$ cat config.mk
export PLATFORM = asap7
export DESIGN_NAME = pgcb_pg_rdy_seq
export DESIGN_NICKNAME = d
export VERILOG_FILES = /design/src/rtl/pgcb_seq_pkg.sv /design/src/rtl/pgcb_pg_holdoff_timer.sv /design/src/rtl/pgcb_pg_rdy_seq.sv
export SDC_FILE = /design/constraint.sdc
export NUM_CORES = 1
export LEC_CHECK = 0
export BUFFER_PORTS_ARGS = -buffer_cell BUFx2_ASAP7_75t_R
export CAP_MARGIN = 0
export CORE_MARGIN = 0.75
export CORE_UTILIZATION = 31
export CORNER = BC
export DETAILED_ROUTE_END_ITERATION = 10
export GPL_TIMING_DRIVEN = 0
export PLACE_DENSITY_LB_ADDON = 0.3
export SLEW_MARGIN = 15
export SYNTH_ARGS = -nofsm -noshare
export SYNTH_HDL_FRONTEND = slang
export SYNTH_SLANG_ARGS = --single-unit
$ cat constraint.sdc
# times in ps, capacitances in fF
create_clock -name pgcb_clk -period 475 [get_ports pgcb_clk]
set_input_delay 23.75 -clock pgcb_clk [delete_from_list [all_inputs] [get_ports pgcb_clk]]
set_output_delay 23.75 -clock pgcb_clk [all_outputs]
set_load 0.5 [all_outputs]
$ cat src/rtl/pgcb_seq_pkg.sv
// Shared types for the pg_rdy entry sequencer: FSM state encoding as seen on the VISA port.
package pgcb_seq_pkg;

    localparam int SEQ_STATE_W = 3;

    typedef enum logic [SEQ_STATE_W-1:0] {
        ST_IDLE  = 3'd0,
        ST_HOLD  = 3'd1,
        ST_REQ   = 3'd2,
        ST_GATED = 3'd3,
        ST_EXIT  = 3'd4
    } pg_seq_state_t;

endpackage

$ cat src/rtl/pgcb_pg_holdoff_timer.sv
// Holdoff down-counter: loaded when the sequencer leaves IDLE, decremented while readiness
// stays stable, and reports zero once the programmed holdoff has elapsed.
module pgcb_pg_holdoff_timer #(
    parameter int HOLDOFF_W = 4
) (
    input  logic                 clk,
    input  logic                 srst,
    input  logic                 load_i,
    input  logic                 dec_i,
    input  logic [HOLDOFF_W-1:0] load_val_i,
    output logic                 zero_o
);

    logic [HOLDOFF_W-1:0] cnt_q;
    logic [HOLDOFF_W-1:0] cnt_d;

    always_comb begin
        cnt_d = cnt_q;
        if (load_i) begin
            cnt_d = load_val_i;
        end else if (dec_i && (cnt_q != '0)) begin
            cnt_d = cnt_q - HOLDOFF_W'(1);
        end
    end

    always_ff @(posedge clk) begin
        if (srst) begin
            cnt_q <= '0;
        end else begin
            cnt_q <= cnt_d;
        end
    end

    assign zero_o = (cnt_q == '0);

endmodule

$ cat src/rtl/pgcb_pg_rdy_seq.sv
// Power-gate entry sequencer: aggregates masked domain readiness, applies a holdoff, drives the
// active-low pg_rdy request to pgcbunit, counts aborted entries and echoes force-clocks-on.
module pgcb_pg_rdy_seq
    import pgcb_seq_pkg::*;
#(
    parameter int NUM_CDC   = 4,
    parameter int HOLDOFF_W = 4,
    parameter int ABORT_W   = 8
) (
    input  logic                   pgcb_clk,
    input  logic                   pgcb_rst,
    input  logic [NUM_CDC-1:0]     pwrgate_ready,
    input  logic [NUM_CDC-1:0]     cdc_mask,
    input  logic [HOLDOFF_W-1:0]   cfg_pg_holdoff,
    input  logic                   pwrgate_disabled,
    input  logic                   pmc_ip_wake,
    input  logic                   pgcb_ip_pg_rdy_ack_b,
    input  logic                   pgcb_ip_force_clks_on,
    output logic                   ip_pgcb_pg_rdy_req_b,
    output logic                   ip_pgcb_force_clks_on_ack,
    output logic [SEQ_STATE_W-1:0] seq_state,
    output logic [ABORT_W-1:0]     abort_cnt
);

    pg_seq_state_t      state_q;
    logic               req_b_q;
    logic               force_ack_q;
    logic [ABORT_W-1:0] abort_q;

    logic [NUM_CDC-1:0] dom_ok;
    logic               all_ready;
    logic               block;
    logic               go;
    logic               hold_zero;
    logic               hold_load;
    logic               hold_dec;

    // A masked-out domain counts as ready; an empty mask never allows gating.
    for (genvar gi = 0; gi < NUM_CDC; gi++) begin : g_dom
        assign dom_ok[gi] = pwrgate_ready[gi] | ~cdc_mask[gi];
    end

    assign all_ready = (|cdc_mask) & (&dom_ok);
    assign block     = pwrgate_disabled | pmc_ip_wake;
    assign go        = all_ready & ~block;

    assign hold_load = (state_q == ST_IDLE) && go;
    assign hold_dec  = (state_q == ST_HOLD) && go && !hold_zero;

    pgcb_pg_holdoff_timer #(
        .HOLDOFF_W (HOLDOFF_W)
    ) u_holdoff (
        .clk        (pgcb_clk),
        .srst       (pgcb_rst),
        .load_i     (hold_load),
        .dec_i      (hold_dec),
        .load_val_i (cfg_pg_holdoff),
        .zero_o     (hold_zero)
    );

    always_ff @(posedge pgcb_clk) begin
        if (pgcb_rst) begin
            state_q <= ST_IDLE;
            req_b_q <= 1'b1;
            abort_q <= '0;
        end else begin
            case (state_q)
                ST_IDLE: begin
                    req_b_q <= 1'b1;
                    if (go) begin
                        state_q <= ST_HOLD;
                    end
                end
                ST_HOLD: begin
                    if (!go) begin
                        state_q <= ST_IDLE;
                        if (abort_q != '1) abort_q <= abort_q + ABORT_W'(1);
                    end else if (hold_zero) begin
                        state_q <= ST_REQ;
                        req_b_q <= 1'b0;
                    end
                end
                ST_REQ: begin
                    // Losing readiness beats an ack arriving in the same cycle.
                    if (!go) begin
                        state_q <= ST_EXIT;
                        req_b_q <= 1'b1;
                        if (abort_q != '1) abort_q <= abort_q + ABORT_W'(1);
                    end else if (!pgcb_ip_pg_rdy_ack_b) begin
                        state_q <= ST_GATED;
                    end
                end
                ST_GATED: begin
                    if (!go) begin
                        state_q <= ST_EXIT;
                        req_b_q <= 1'b1;
                    end
                end
                ST_EXIT: begin
                    req_b_q <= 1'b1;
                    if (pgcb_ip_pg_rdy_ack_b) begin
                        state_q <= ST_IDLE;
                    end
                end
                default: begin
                    state_q <= ST_IDLE;
                    req_b_q <= 1'b1;
                end
            endcase
        end
    end

    always_ff @(posedge pgcb_clk) begin
        if (pgcb_rst) begin
            force_ack_q <= 1'b0;
        end else begin
            force_ack_q <= pgcb_ip_force_clks_on;
        end
    end

    assign ip_pgcb_pg_rdy_req_b      = req_b_q;
    assign ip_pgcb_force_clks_on_ack = force_ack_q;
    assign seq_state                 = state_q;
    assign abort_cnt                 = abort_q;

endmodule

* Yosys cells after proc, flatten, opt, wreduce, memory -nomap -nowiden
Index checks and enable logic that the tools add are counted.
** Operators by class
- Equality and inequality tests :: 13
- Muxes and demuxes :: 14
- Bitwise logic cells :: 13
- Reductions and logical operators :: 16
- Add/sub/neg operators :: 2
** Operators by type and width (count)
- $mux W3 :: 7
- $pmux W3 S5 :: 1
- $ne A2 B2 Y1 const B :: 6
- $add A8 B1 Y8 const B :: 1
- $mux W4 :: 2
- $ne A8 B8 Y1 const B :: 1
- $eq A3 B2 Y1 const B :: 2
- $ne A3 B3 Y1 const B :: 2
- $not A1 Y1 :: 6
- $reduce_and A3 Y1 :: 2
- $or A1 B1 Y1 :: 5
- $reduce_and A5 Y1 :: 1
- $logic_and A1 B1 Y1 :: 4
- $logic_not A4 Y1 :: 1
- $reduce_and A4 Y1 :: 1
- $reduce_bool A4 Y1 :: 1
- $reduce_or A2 Y1 :: 2
- $reduce_or A4 Y1 :: 1
- $sub A4 B1 Y4 const B :: 1
- $eq A3 B1 Y1 const B :: 1
- $eq A3 B3 Y1 const B :: 1
- $logic_not A3 Y1 :: 1
- $mux W1 :: 3
- $and A1 B1 Y1 :: 2
- other kinds (3) :: 3
** Word-level totals
- Logic and storage cells :: 63
- Input port bits :: 18
- Flip-flop bits (word level) :: 17
- Output and inout bits :: 13

* Logic depth before layout (Yosys ltp)
Gate-level depths: netlist of run 1.
- Depth after elaboration :: 10
- Depth in mapped cells :: 6
- Gate-level depth less buffers :: 5

* By module
From an unflattened synthesis of run 1, not the netlist that was laid out.
** Second synthesis, totals
- Cell total of the unflattened synthesis :: 135
- Area total of the unflattened synthesis :: 16.009 um^2
** Modules (own cells, without submodules)
- pgcb_pg_rdy_seq :: area an instance 12.612 um^2, cells an instance 109, times used 1
- pgcb_pg_holdoff_timer :: area an instance 3.397 um^2, cells an instance 26, times used 1

* Worst setup path after synthesis of run 1
OpenSTA, ideal clock, no wires.
- Path kind :: flip-flop to flip-flop
- Start point :: reg abort_q[0], in the netlist abort_cnt[0]
- End point :: reg abort_q[2], in the netlist abort_cnt[2]
- Required time :: 460.0 ps
- Slack :: 285.5 ps
- Arrival time :: 174.5 ps
- Stages on the path, launching flop included :: 6
- Cells stage by stage :: DFFHQNx1 OR4x1 OA211x2 OA211x2 XNOR2x2 AND2x2
** On the way
- Longest elaborated chain between the ends :: 2
- Elaborated cells on any way between the ends :: 3
** Ends and longest elaborated chain
- start: declaration :: line pgcb_pg_rdy_seq.sv:28 : logic [ABORT_W-1:0] abort_q;
- start signal: assignment :: line pgcb_pg_rdy_seq.sv:77 : if (abort_q != '1) abort_q <= abort_q + ABORT_W'(1);
- start signal: assignment :: line pgcb_pg_rdy_seq.sv:88 : if (abort_q != '1) abort_q <= abort_q + ABORT_W'(1);
- branches (longest 2 deep; another with $add A8 B1 Y8)
Several ways; the timed one is not identified.
A chain may end at the register's enable or synchronous reset.

* Worst setup path after layout of run 1
- Start point :: reg abort_q[1], in the netlist abort_cnt[1]
- End point :: reg abort_q[2], in the netlist abort_cnt[2]
Same word-level chain as after synthesis.

==> results.py, run 1 <==
metrics = {
    "status": {
        "status": "completed",
    },
    "synthesis": {
        "synth.area.top_cells": "DFFHQNx1 (31%), INVx1 (7.3%), AO32x1 (5.8%), OA21x2 (5.7%), OA211x2 (4.3%)",
        "synthCells": 138,
        "netlist_area_sq_um": 16.2,
        "syn_nets": 156,
        "synth_common_cells": "INVx1 (27), DFFHQNx1 (17), OA21x2 (9)",
        "yosys_register_bits": 17,
        "postSynthAreaPerCell_sq_um": 0.117,
        "seq_area_frac_synth_pct": 30.6,
        "synth_flop_cell": "DFFHQNx1",
        "synth.top_cell.area_share_pct": 30.6,
        "ys_async_sr_fraction_pct": 0,
        "yosys.area.top_type": "DFFHQNx1",
        "yosysMostFrequentCell": "INVx1",
        "ys_types": 29,
        "ys_warn_count": 1,
    },
    "run": {
        "maxCapViolations": 0,
    },
    "floorplanning": {
        "rows": 26,
        "io_pins": 31,
        "start_util_pct": 32.1,
        "core_sq_um": 50.4,
        "dieArea_sq_um": 76.1,
        "dieWidth_microns": 8.73,
        "die_h_microns": 8.73,
    },
    "worst_setup_path": {
        "start_kind": "flop",
        "arrival_ps": 224,
        "r2r_cells": 5,
        "required_ps": 502,
        "crit_fanout": 5,
        "endpoint_kind": "flop",
        "path_class": "flop to flop",
    },
    "layout": {
        "fin_util_pct": 40.3,
        "finalNonFillerCells": 224,
        "diodes": 0,
        "nets": 191,
        "drive_above_1_share_pct": 40.1,
        "syn2layout_area_growth_pct": 25.7,
        "finalInstanceArea_sq_um": 20.3,
    },
    "timing": {
        "rsz0062_at_grt": "false",
        "setup_slack_ps": 279,
        "fin_skew_ps": 3.83,
        "fin_crit_sh_pct": 41.4,
        "max-slew-margin-rel_pct": 86.0,
        "layout_min_cycle_time_ps": 196,
        "worst_slew_pin_slew_ps": 44.8,
        "drv_slew": 0,
        "hold_violations": 0,
        "fmax_mhz": 5090,
        "finalSetupViolCount": 0,
        "tns_ps": 0,
    },
    "clock_tree": {
        "clock_latency_ps": 35,
        "clock-root-buffer": "BUFx2",
        "cts_resized": 0,
        "numCtsBuffers": 3,
        "htreeDepth": 1,
        "cts.path.max_buffers": 2,
        "cts_setup_buffers": 0,
        "cts_tree": "done",
        "cts_sinks": 17,
        "clkTransAtPathRegs_ps": 27,
    },
    "route": {
        "vias": 1379,
        "wl_per_cell_microns": 1.54,
        "routed_wl_microns": 345,
        "antenna_left": 0,
        "first_pass_iters": 4,
        "first_iter_violations": 37,
        "vias_per_cell": 6.16,
        "drc": 0,
    },
    "grt": {
        "overflow": 0,
        "grt_first_pass_wirelength_microns": 563,
        "track_usage_pct": 5.70,
        "grt_max_degree": 11,
        "grt_pass1_vias": 1340,
    },
    "placed_design": {
        "dp_cells": 219,
        "place_area_sq_um": 19.8,
        "numPortBuffers": 29,
        "hpwl_microns": 271,
        "gp_congestion": 0.555,
        "detailedPlace.worstSlack_ps": 275,
    },
    "hold_path": {
        "hp-class": "input pin to flop",
        "worstHoldPathCells": 2,
    },
    "power_and_ir_drop": {
        "irDropWorstVdd_v": 0.00162,
        "power.density_nw_per_um2": 5630,
        "leakagePower_nw": 12.6,
    },
}
-- critical path: stages (launching register included) --
cell,delay [ps]
DFFHQNx1,49
OR4x1,39
OA211x2,30
OA211x2,32
XNOR2x2,22
AND2x2,14
-- where the power goes --
part	internal [mW]	switching [mW]	leakage (nW)
clock	0.0228	0.0194	0.359
sequential	0.0546	0.000890	2.76
combinational	0.00839	0.00849	9.50
-- placed cells by master, fill, tap and decap left out, types with 2 or more instances in the layout --
master,n
NOR2x1,5
DFFHQNx1,17
BUFx2,37
AND2x2,6
NAND2x1,7
AO21x1,6
OR2x2,2
AND4x1,2
AOI21x1,4
OR4x1,3
OA211x2,6
INVx1,27
OA21x2,9
NOR3x1,2
OAI21x1,3
AO32x1,8
OR3x1,8
XNOR2x2,2
AND3x1,7
-- worst paths after layout --
path	start	end	slack, ps
hold / removal	pgcb_rst	abort_cnt[6]$_SDFFE_PP0P_	1
setup / recovery	abort_cnt[1]$_SDFFE_PP0P_	abort_cnt[2]$_SDFFE_PP0P_	279
hold reg to reg	abort_cnt[7]$_SDFFE_PP0P_	abort_cnt[7]$_SDFFE_PP0P_	45
setup reg to reg	abort_cnt[1]$_SDFFE_PP0P_	abort_cnt[2]$_SDFFE_PP0P_	279
-- state kept, by name, indices dropped and copies added, names as in the netlist --
name,flops
seq_state,3
u_holdoff.cnt_q,4
abort_cnt,8
ip_pgcb_force_clks_on_ack,1
ip_pgcb_pg_rdy_req_b,1
-- kinds of logic (layout without fill, tap and decap cells) --
logic type / Yosys count / count (layout) / share of synthesized area, %
AOI/OAI and AO/OA: 42 / 42 / 30.9
xor gates and xnor gates: 3 / 3 / 2.97
buffers and inverters: 33 / 67 / 10.7
DFF: 17 / 17 / 30.6
and+or+nand+nor: 43 / 43 / 24.8
-- what timing repair did --
action | CTS | global route
hold endpoints to repair | 1 | 0
setup endpoints to repair | 0 | 0
hold buffers | 1 | 0
-- cell type report --
| cell class | count | area [sq um] |
|---|---|---|
| fillers | 289 | 30.1 |
| multi-input cells | 88 | 9.49 |
| flip-flops and latches | 17 | 4.96 |
| repair buffers | 30 | 2.19 |
| well taps | 52 | 1.52 |
| inverters | 27 | 1.18 |
| plain buffers | 6 | 0.554 |
| clock buffers | 4 | 0.452 |
-- through the flow --
stage	hold WS [ps]	power [mW]
floorplan	25.9	0.0690
global placement	37.6	0.0741
detailed placement	37.7	0.0744
CTS	1.75	0.115
global route	1.30	0.118
finish	1.46	0.114
-- routing by layer --
metal / vias up / wire, microns / global-route usage [%] / share of wire, %
M5: 0 / 12 / 1.47 / 3.5
M7: - / 0 / 0 / 0
M6: 0 / 0 / 0 / 0
M2: 723 / 138 / 12.2 / 40
M1: 554 / - / - / -
M3: 86 / 163 / 11.3 / 47
M4: 16 / 30 / 2.63 / 8.7
Note: power is estimated with default switching activity, not from simulation.
==> run 2: changes to the inputs <==
==> constraint.sdc (replaced) <==
# times in ps, capacitances in fF
create_clock -name pgcb_clk -period 200 [get_ports pgcb_clk]
set_input_delay 10 -clock pgcb_clk [delete_from_list [all_inputs] [get_ports pgcb_clk]]
set_output_delay 10 -clock pgcb_clk [all_outputs]
set_load 0.5 [all_outputs]
==> run 2 against run 1 <==
Net effect:
- utilization is 1.2 points higher
- via count is 2.2% higher
- cell count is 3.6% higher
- critical path type unchanged
- combinational power grew to 2.5 times the previous value
- clock power is 140% higher
- register-to-register slack worse by 270 ps
- flip-flop and latch count stayed put
- cell area is 3.1% higher
==> results.py, run 2 (synthesis results as in run 1) <==
metrics = {
    "grt": {
        "overflow": 0,
        "grt_pass1_vias": 1364,
        "grt_max_degree": 11,
        "track_usage_pct": 5.75,
        "grt_first_pass_wirelength_microns": 570,
    },
    "worst_setup_path": {
        "start_kind": "flop",
        "crit_fanout": 5,
        "required_ps": 229,
        "reg2reg_from": "abort_cnt[0]$_SDFFE_PP0P_",
        "critPathMaxStageDelay_ps": 53,
        "r2r_slack_ps": 5,
        "r2r_cells": 5,
        "path_cells": "OR4x1, OA211x2, OA211x2, XNOR2x2, AND2x2",
        "cp_slowest_cell": "DFFHQNx2",
        "endpoint_kind": "flop",
        "path_class": "flop to flop",
        "rr_endpoint": "abort_cnt[2]$_SDFFE_PP0P_",
        "arrival_ps": 224,
        "cpMostUsedCell": "OA211x2",
    },
    "power_and_ir_drop": {
        "p_int_mw": 0.206,
        "irDropWorstVdd_v": 0.00386,
        "power.switching_mw": 0.0688,
        "power.density_nw_per_um2": 13100,
        "p_comb_share_pct": 15.5,
        "leakagePower_nw": 13.2,
        "netSwitchingFraction_pct": 25.1,
        "clockPowerShare_pct": 36.4,
        "power.share.sequential_pct": 48.0,
    },
    "timing": {
        "fin_skew_ps": 3.05,
        "finalSetupViolCount": 0,
        "fmax_mhz": 5130,
        "layout_min_cycle_time_ps": 195,
        "fin_crit_sh_pct": 97.5,
        "max-slew-margin-rel_pct": 86.0,
        "hold_violations": 0,
        "worst_slew_pin_slew_ps": 44.9,
        "drv_slew": 0,
    },
    "clock_tree": {
        "clkTransAtPathRegs_ps": 26,
        "cts_tree": "done",
        "clock_latency_ps": 34,
        "cts.path.max_buffers": 2,
        "htreeDepth": 1,
        "clock-root-buffer": "BUFx2",
        "cts_sinks": 17,
        "numCtsBuffers": 3,
    },
    "placed_design": {
        "numPortBuffers": 29,
        "dp_cells": 219,
        "gp_congestion": 0.555,
        "hpwl_microns": 271,
    },
    "layout": {
        "syn2layout_area_growth_pct": 29.5,
        "drive_above_1_share_pct": 43.3,
        "diodes": 0,
        "final_cell_mix": "BUFx2 (43), INVx1 (27), DFFHQNx1 (16)",
        "fin_util_pct": 41.6,
        "nets": 199,
        "largest_reg_flops": 8,
        "finalNonFillerCells": 232,
        "layout_commonest_cell": "BUFx2",
    },
    "route": {
        "first_pass_iters": 4,
        "drc": 0,
        "wl_per_cell_microns": 1.50,
        "antenna_left": 0,
        "vias_per_cell": 6.07,
        "first_iter_violations": 25,
        "routed_wl_microns": 347,
        "vias": 1409,
    },
    "status": {
        "status": "completed",
    },
    "floorplanning": {
        "dieArea_sq_um": 76.1,
        "start_util_pct": 32.1,
        "rows": 26,
        "io_pins": 31,
        "core_sq_um": 50.4,
        "die_h_microns": 8.73,
        "dieWidth_microns": 8.73,
    },
    "hold_path": {
        "worstHoldPathCells": 3,
        "hold_end": "u_holdoff.cnt_q[0]$_SDFFE_PP0P_",
        "hp-class": "input pin to flop",
        "hold_start": "cfg_pg_holdoff[0]",
    },
    "run": {
        "maxCapViolations": 0,
    },
}
==> run 2: cell count changes in the layout (fill, tap and decap cells not counted) <==
cell,delta
DFFHQNx1,-1
BUFx2,+6
BUFx3,+2
DFFHQNx2,+1
==> run 2: power by group through the flow <==
stage	registers [mW]	clock network [mW]	logic, mW
2_1_floorplan	0.137	0	0.0272
3_3_place_gp	0.137	0	0.0392
5_1_grt	0.132	0.106	0.0448
4_1_cts	0.132	0.101	0.0427
3_5_place_dp	0.137	0	0.0396
6_report	0.132	0.100	0.0426
==> run 2: timing repair <==
| action | in CTS | in global routing |
|---|---|---|
| hold endpoints to repair | 6 | 0 |
| endpoints found under the setup margin | 0 | 1 |
| gates resized for setup | 0 | 1 |
| hold buffers | 7 | 0 |
| setup buffers | 0 | 2 |
==> run 2: worst max-delay path: cells and delay by family (launching register included) <==
| kind | cells | cell delay, ps |
|---|---|---|
| compound gates | 2 | 62 |
| xor+xnor | 1 | 22 |
| flops | 1 | 53 |
| simple gates | 2 | 52 |
==> run 2: stage by stage <==
stage	cell area [sq um]	hold slack [ps]	power, mW	setup WS, ps	setup TNS, ps
floorplan	16.2	12.2	0.164	10.5	0
global placement	19.8	23.9	0.176	1.63	0
detailed placement	19.8	23.9	0.177	0.371	0
CTS	20.8	0.811	0.275	4.02	0
global route	21.0	0.141	0.283	-0.0402	-0.0402
finish	21.0	1.11	0.274	5.03	0
==> run 2: worst max-delay path by stage <==
stage,endpoint,slack [ps],start
finish,abort_cnt[2]$_SDFFE_PP0P_,5,abort_cnt[0]$_SDFFE_PP0P_
detailed placement,abort_cnt[2]$_SDFFE_PP0P_,0.4,abort_cnt[0]$_SDFFE_PP0P_
global placement,abort_cnt[2]$_SDFFE_PP0P_,2,abort_cnt[0]$_SDFFE_PP0P_
floorplan,abort_cnt[2]$_SDFFE_PP0P_,11,abort_cnt[0]$_SDFFE_PP0P_
global route,abort_cnt[2]$_SDFFE_PP0P_,-0.04,abort_cnt[0]$_SDFFE_PP0P_
CTS,abort_cnt[2]$_SDFFE_PP0P_,4,abort_cnt[0]$_SDFFE_PP0P_
==> run 2: layout make-up <==
cell class                      instances  area, sq um
Buffer                                  6        0.554
Clock buffer                            4        0.452
Fill cell                             291         29.5
Inverter                               27         1.18
Multi-Input combinational cell         88         9.49
Sequential cell                        17         4.97
Tap cell                               52         1.52
Timing Repair Buffer                   38         2.80
==> run 2: per-layer routing <==
metal  vias up  GRT usage [%]  routed length, microns
M7           -              0                       0
M6           0              0                       0
M5           0           1.35                      12
M4          18           2.63                      32
M3          92           11.6                     162
M2         729           12.3                     139
M1         570              -                       -
==> run 3: changes to the inputs <==
--- a/config.mk
+++ b/config.mk
@@ -5,6 +5,7 @@
 export SDC_FILE = /design/constraint.sdc
 export NUM_CORES = 1
 export LEC_CHECK = 0
+export ABC_AREA = 1
 export BUFFER_PORTS_ARGS = -buffer_cell BUFx2_ASAP7_75t_R
 export CAP_MARGIN = 0
 export CORE_MARGIN = 0.75
==> run 3 against run 2 <==
Net effect:
- global-route usage fell by 1.3 points
- fmax rose by 2.9%
- setup slack improved by 5.6 ps
- flip-flop and latch count did not move
- cell count rose by 9.1%
- critical path depth rose by 5
- first-iteration DRC count fell by 100%
- via count fell by 7.7%
- highest routed layer unchanged
- register-to-register slack improved by 6 ps
- clock skew fell by 0.76 ps
==> results.py, run 3 <==
metrics = {
    "timing": {
        "max-slew-margin-rel_pct": 84.5,
        "fin_crit_sh_pct": 94.7,
        "layout_min_cycle_time_ps": 189,
        "hold_violations": 0,
        "fmax_mhz": 5280,
        "finalSetupViolCount": 0,
        "drv_slew": 0,
        "worst_slew_pin_slew_ps": 49.7,
        "fin_skew_ps": 2.29,
        "rsz0062_at_grt": "false",
    },
    "power_and_ir_drop": {
        "irDropWorstVdd_v": 0.00346,
        "post-layout-total-power_mw": 0.331,
        "power.density_nw_per_um2": 14200,
        "leakagePower_nw": 14.5,
    },
    "grt": {
        "overflow": 0,
        "grt_max_degree": 11,
        "grt_first_pass_wirelength_microns": 507,
        "track_usage_pct": 4.42,
        "grt_pass1_vias": 1330,
    },
    "synthesis": {
        "synth.area.top_cells": "DFFHQNx1 (27%), NAND2x1 (11%), AOI21x1 (8.2%), NOR2x1 (7.1%), NOR2x2 (6.3%)",
        "synthCells": 153,
        "ys_types": 24,
        "syn_nets": 171,
        "yosysMostFrequentCell": "NAND2x1",
        "postSynthAreaPerCell_sq_um": 0.120,
        "ys_async_sr_fraction_pct": 0,
        "synth_flop_cell": "DFFHQNx1",
        "synth_common_cells": "NAND2x1 (24), INVx1 (21), DFFHQNx1 (17)",
        "netlist_area_sq_um": 18.4,
        "synth.top_cell.area_share_pct": 26.9,
        "seq_area_frac_synth_pct": 26.9,
        "ys_warn_count": 1,
        "yosys.area.top_type": "DFFHQNx1",
        "yosys_register_bits": 17,
    },
    "clock_tree": {
        "clock-root-buffer": "BUFx2",
        "clkTransAtPathRegs_ps": 23,
        "htreeDepth": 1,
        "cts.path.max_buffers": 2,
        "cts_tree": "done",
        "clock_latency_ps": 33,
        "numCtsBuffers": 3,
        "cts_sinks": 17,
    },
    "layout": {
        "syn2layout_area_growth_pct": 26.9,
        "nets": 216,
        "drive_above_1_share_pct": 40.1,
        "finalNonFillerCells": 253,
        "layout_commonest_cell": "BUFx2",
        "largest_reg_flops": 8,
        "finalInstanceArea_sq_um": 23.4,
        "diodes": 0,
        "final_cell_mix": "BUFx2 (39), NAND2x1 (24), INVx1 (21)",
    },
    "route": {
        "vias_per_cell": 5.14,
        "vias": 1300,
        "wl_m2_microns": 124,
        "drc": 0,
        "antenna_left": 0,
        "first_iter_violations": 0,
        "wl_per_cell_microns": 1.12,
        "routed_wl_microns": 283,
        "wl_m3_microns": 127,
        "first_pass_iters": 1,
        "route.m4.wl_microns": 14,
    },
    "floorplanning": {
        "die_h_microns": 9.20,
        "dieArea_sq_um": 84.7,
        "dieWidth_microns": 9.20,
        "rows": 28,
        "io_pins": 31,
        "core_sq_um": 58.0,
        "start_util_pct": 31.7,
    },
    "run": {
        "maxCapViolations": 0,
    },
    "status": {
        "status": "completed",
    },
    "worst_setup_path": {
        "path_class": "flop to flop",
        "arrival_ps": 211,
        "start_kind": "flop",
        "endpoint_kind": "flop",
        "crit_fanout": 7,
        "required_ps": 222,
    },
    "placed_design": {
        "numPortBuffers": 30,
        "hpwl_microns": 239,
        "place_area_sq_um": 22.2,
        "gp_congestion": 0.495,
        "dp_cells": 239,
    },
    "hold_path": {
        "hp-class": "input pin to flop",
    },
}
==> run 3: routing by layer <==
| layer | track usage [%] | vias up | part of all wire (%) |
|---|---|---|---|
| M7 | 0 | - | 0 |
| M4 | 1.19 | 23 | 4.9 |
| M1 | - | 568 | - |
| M6 | 0 | 0 | 0 |
| M3 | 8.29 | 55 | 45 |
| M2 | 10.2 | 654 | 44 |
| M5 | 1.85 | 0 | 5.7 |
==> run 3: path summary, 6_finish.rpt <==
kind | cells after the start | start | end | slack [ps]
setup / recovery | 10 | abort_cnt[0]$_SDFFE_PP0P_ | abort_cnt[3]$_SDFFE_PP0P_ | 11
hold reg to reg | 1 | abort_cnt[4]$_SDFFE_PP0P_ | abort_cnt[4]$_SDFFE_PP0P_ | 37
setup reg to reg | 10 | abort_cnt[0]$_SDFFE_PP0P_ | abort_cnt[3]$_SDFFE_PP0P_ | 11
hold / removal | 4 | cfg_pg_holdoff[1] | u_holdoff.cnt_q[1]$_SDFFE_PP0P_ | 2
==> run 3: cell type report <==
class                   count  area (sq um)
repair buffers             40          3.00
inverters                  27          1.30
well taps                  56          1.63
multi-input cells         108          12.1
fillers                   311          34.6
plain buffers               1        0.0729
clock buffers               4         0.292
flip-flops and latches     17          4.97
==> run 3: critical path: stages, from the launching register on <==
cell and delay (ps):
DFFHQNx1 49, NOR2x2 16, NAND2x2 15, NOR2x2 12
NAND2x2 15, NOR2x2 10, NAND2x1 14, NAND2x2 15
INVx3 11, NAND2x1 8, AOI21x1 9
==> run 3: logic make-up after synthesis <==
logic type / after synthesis / share of synthesized area (%)
AO/OA/AOI/OAI: 34 / 20.9
XOR/XNOR: 4 / 3.57
buffers and inverters: 28 / 7.45
flip-flops: 17 / 26.9
AND/OR/NAND/NOR: 70 / 41.1
==> run 3: where the power goes <==
part | switching [mW] | leakage [nW] | internal [mW]
sequential | 0.00632 | 2.80 | 0.138
combinational | 0.0656 | 11.5 | 0.0523
clock | 0.0418 | 0.174 | 0.0268
==> run 3: through the flow <==
step | TNS (ps) | utilization [%] | hold slack [ps] | worst slack, ps
global placement | -1.22 | 38.3 | 23.8 | -1.22
global route | 0 | 40.3 | 1.64 | 3.23
CTS | 0 | 39.4 | 1.54 | 3.17
floorplan | 0 | - | 12.2 | 6.72
detailed placement | -1.40 | 38.3 | 24.1 | -1.40
finish | 0 | 40.3 | 1.56 | 10.6
==> run 3: timing repair <==
item,in CTS,in global routing
endpoints found under the setup margin,1,3
hold endpoints to repair,3,0
pin swaps,0,1
gates resized for setup,1,1
cloned,0,0
hold buffers,4,0
setup buffers,0,6
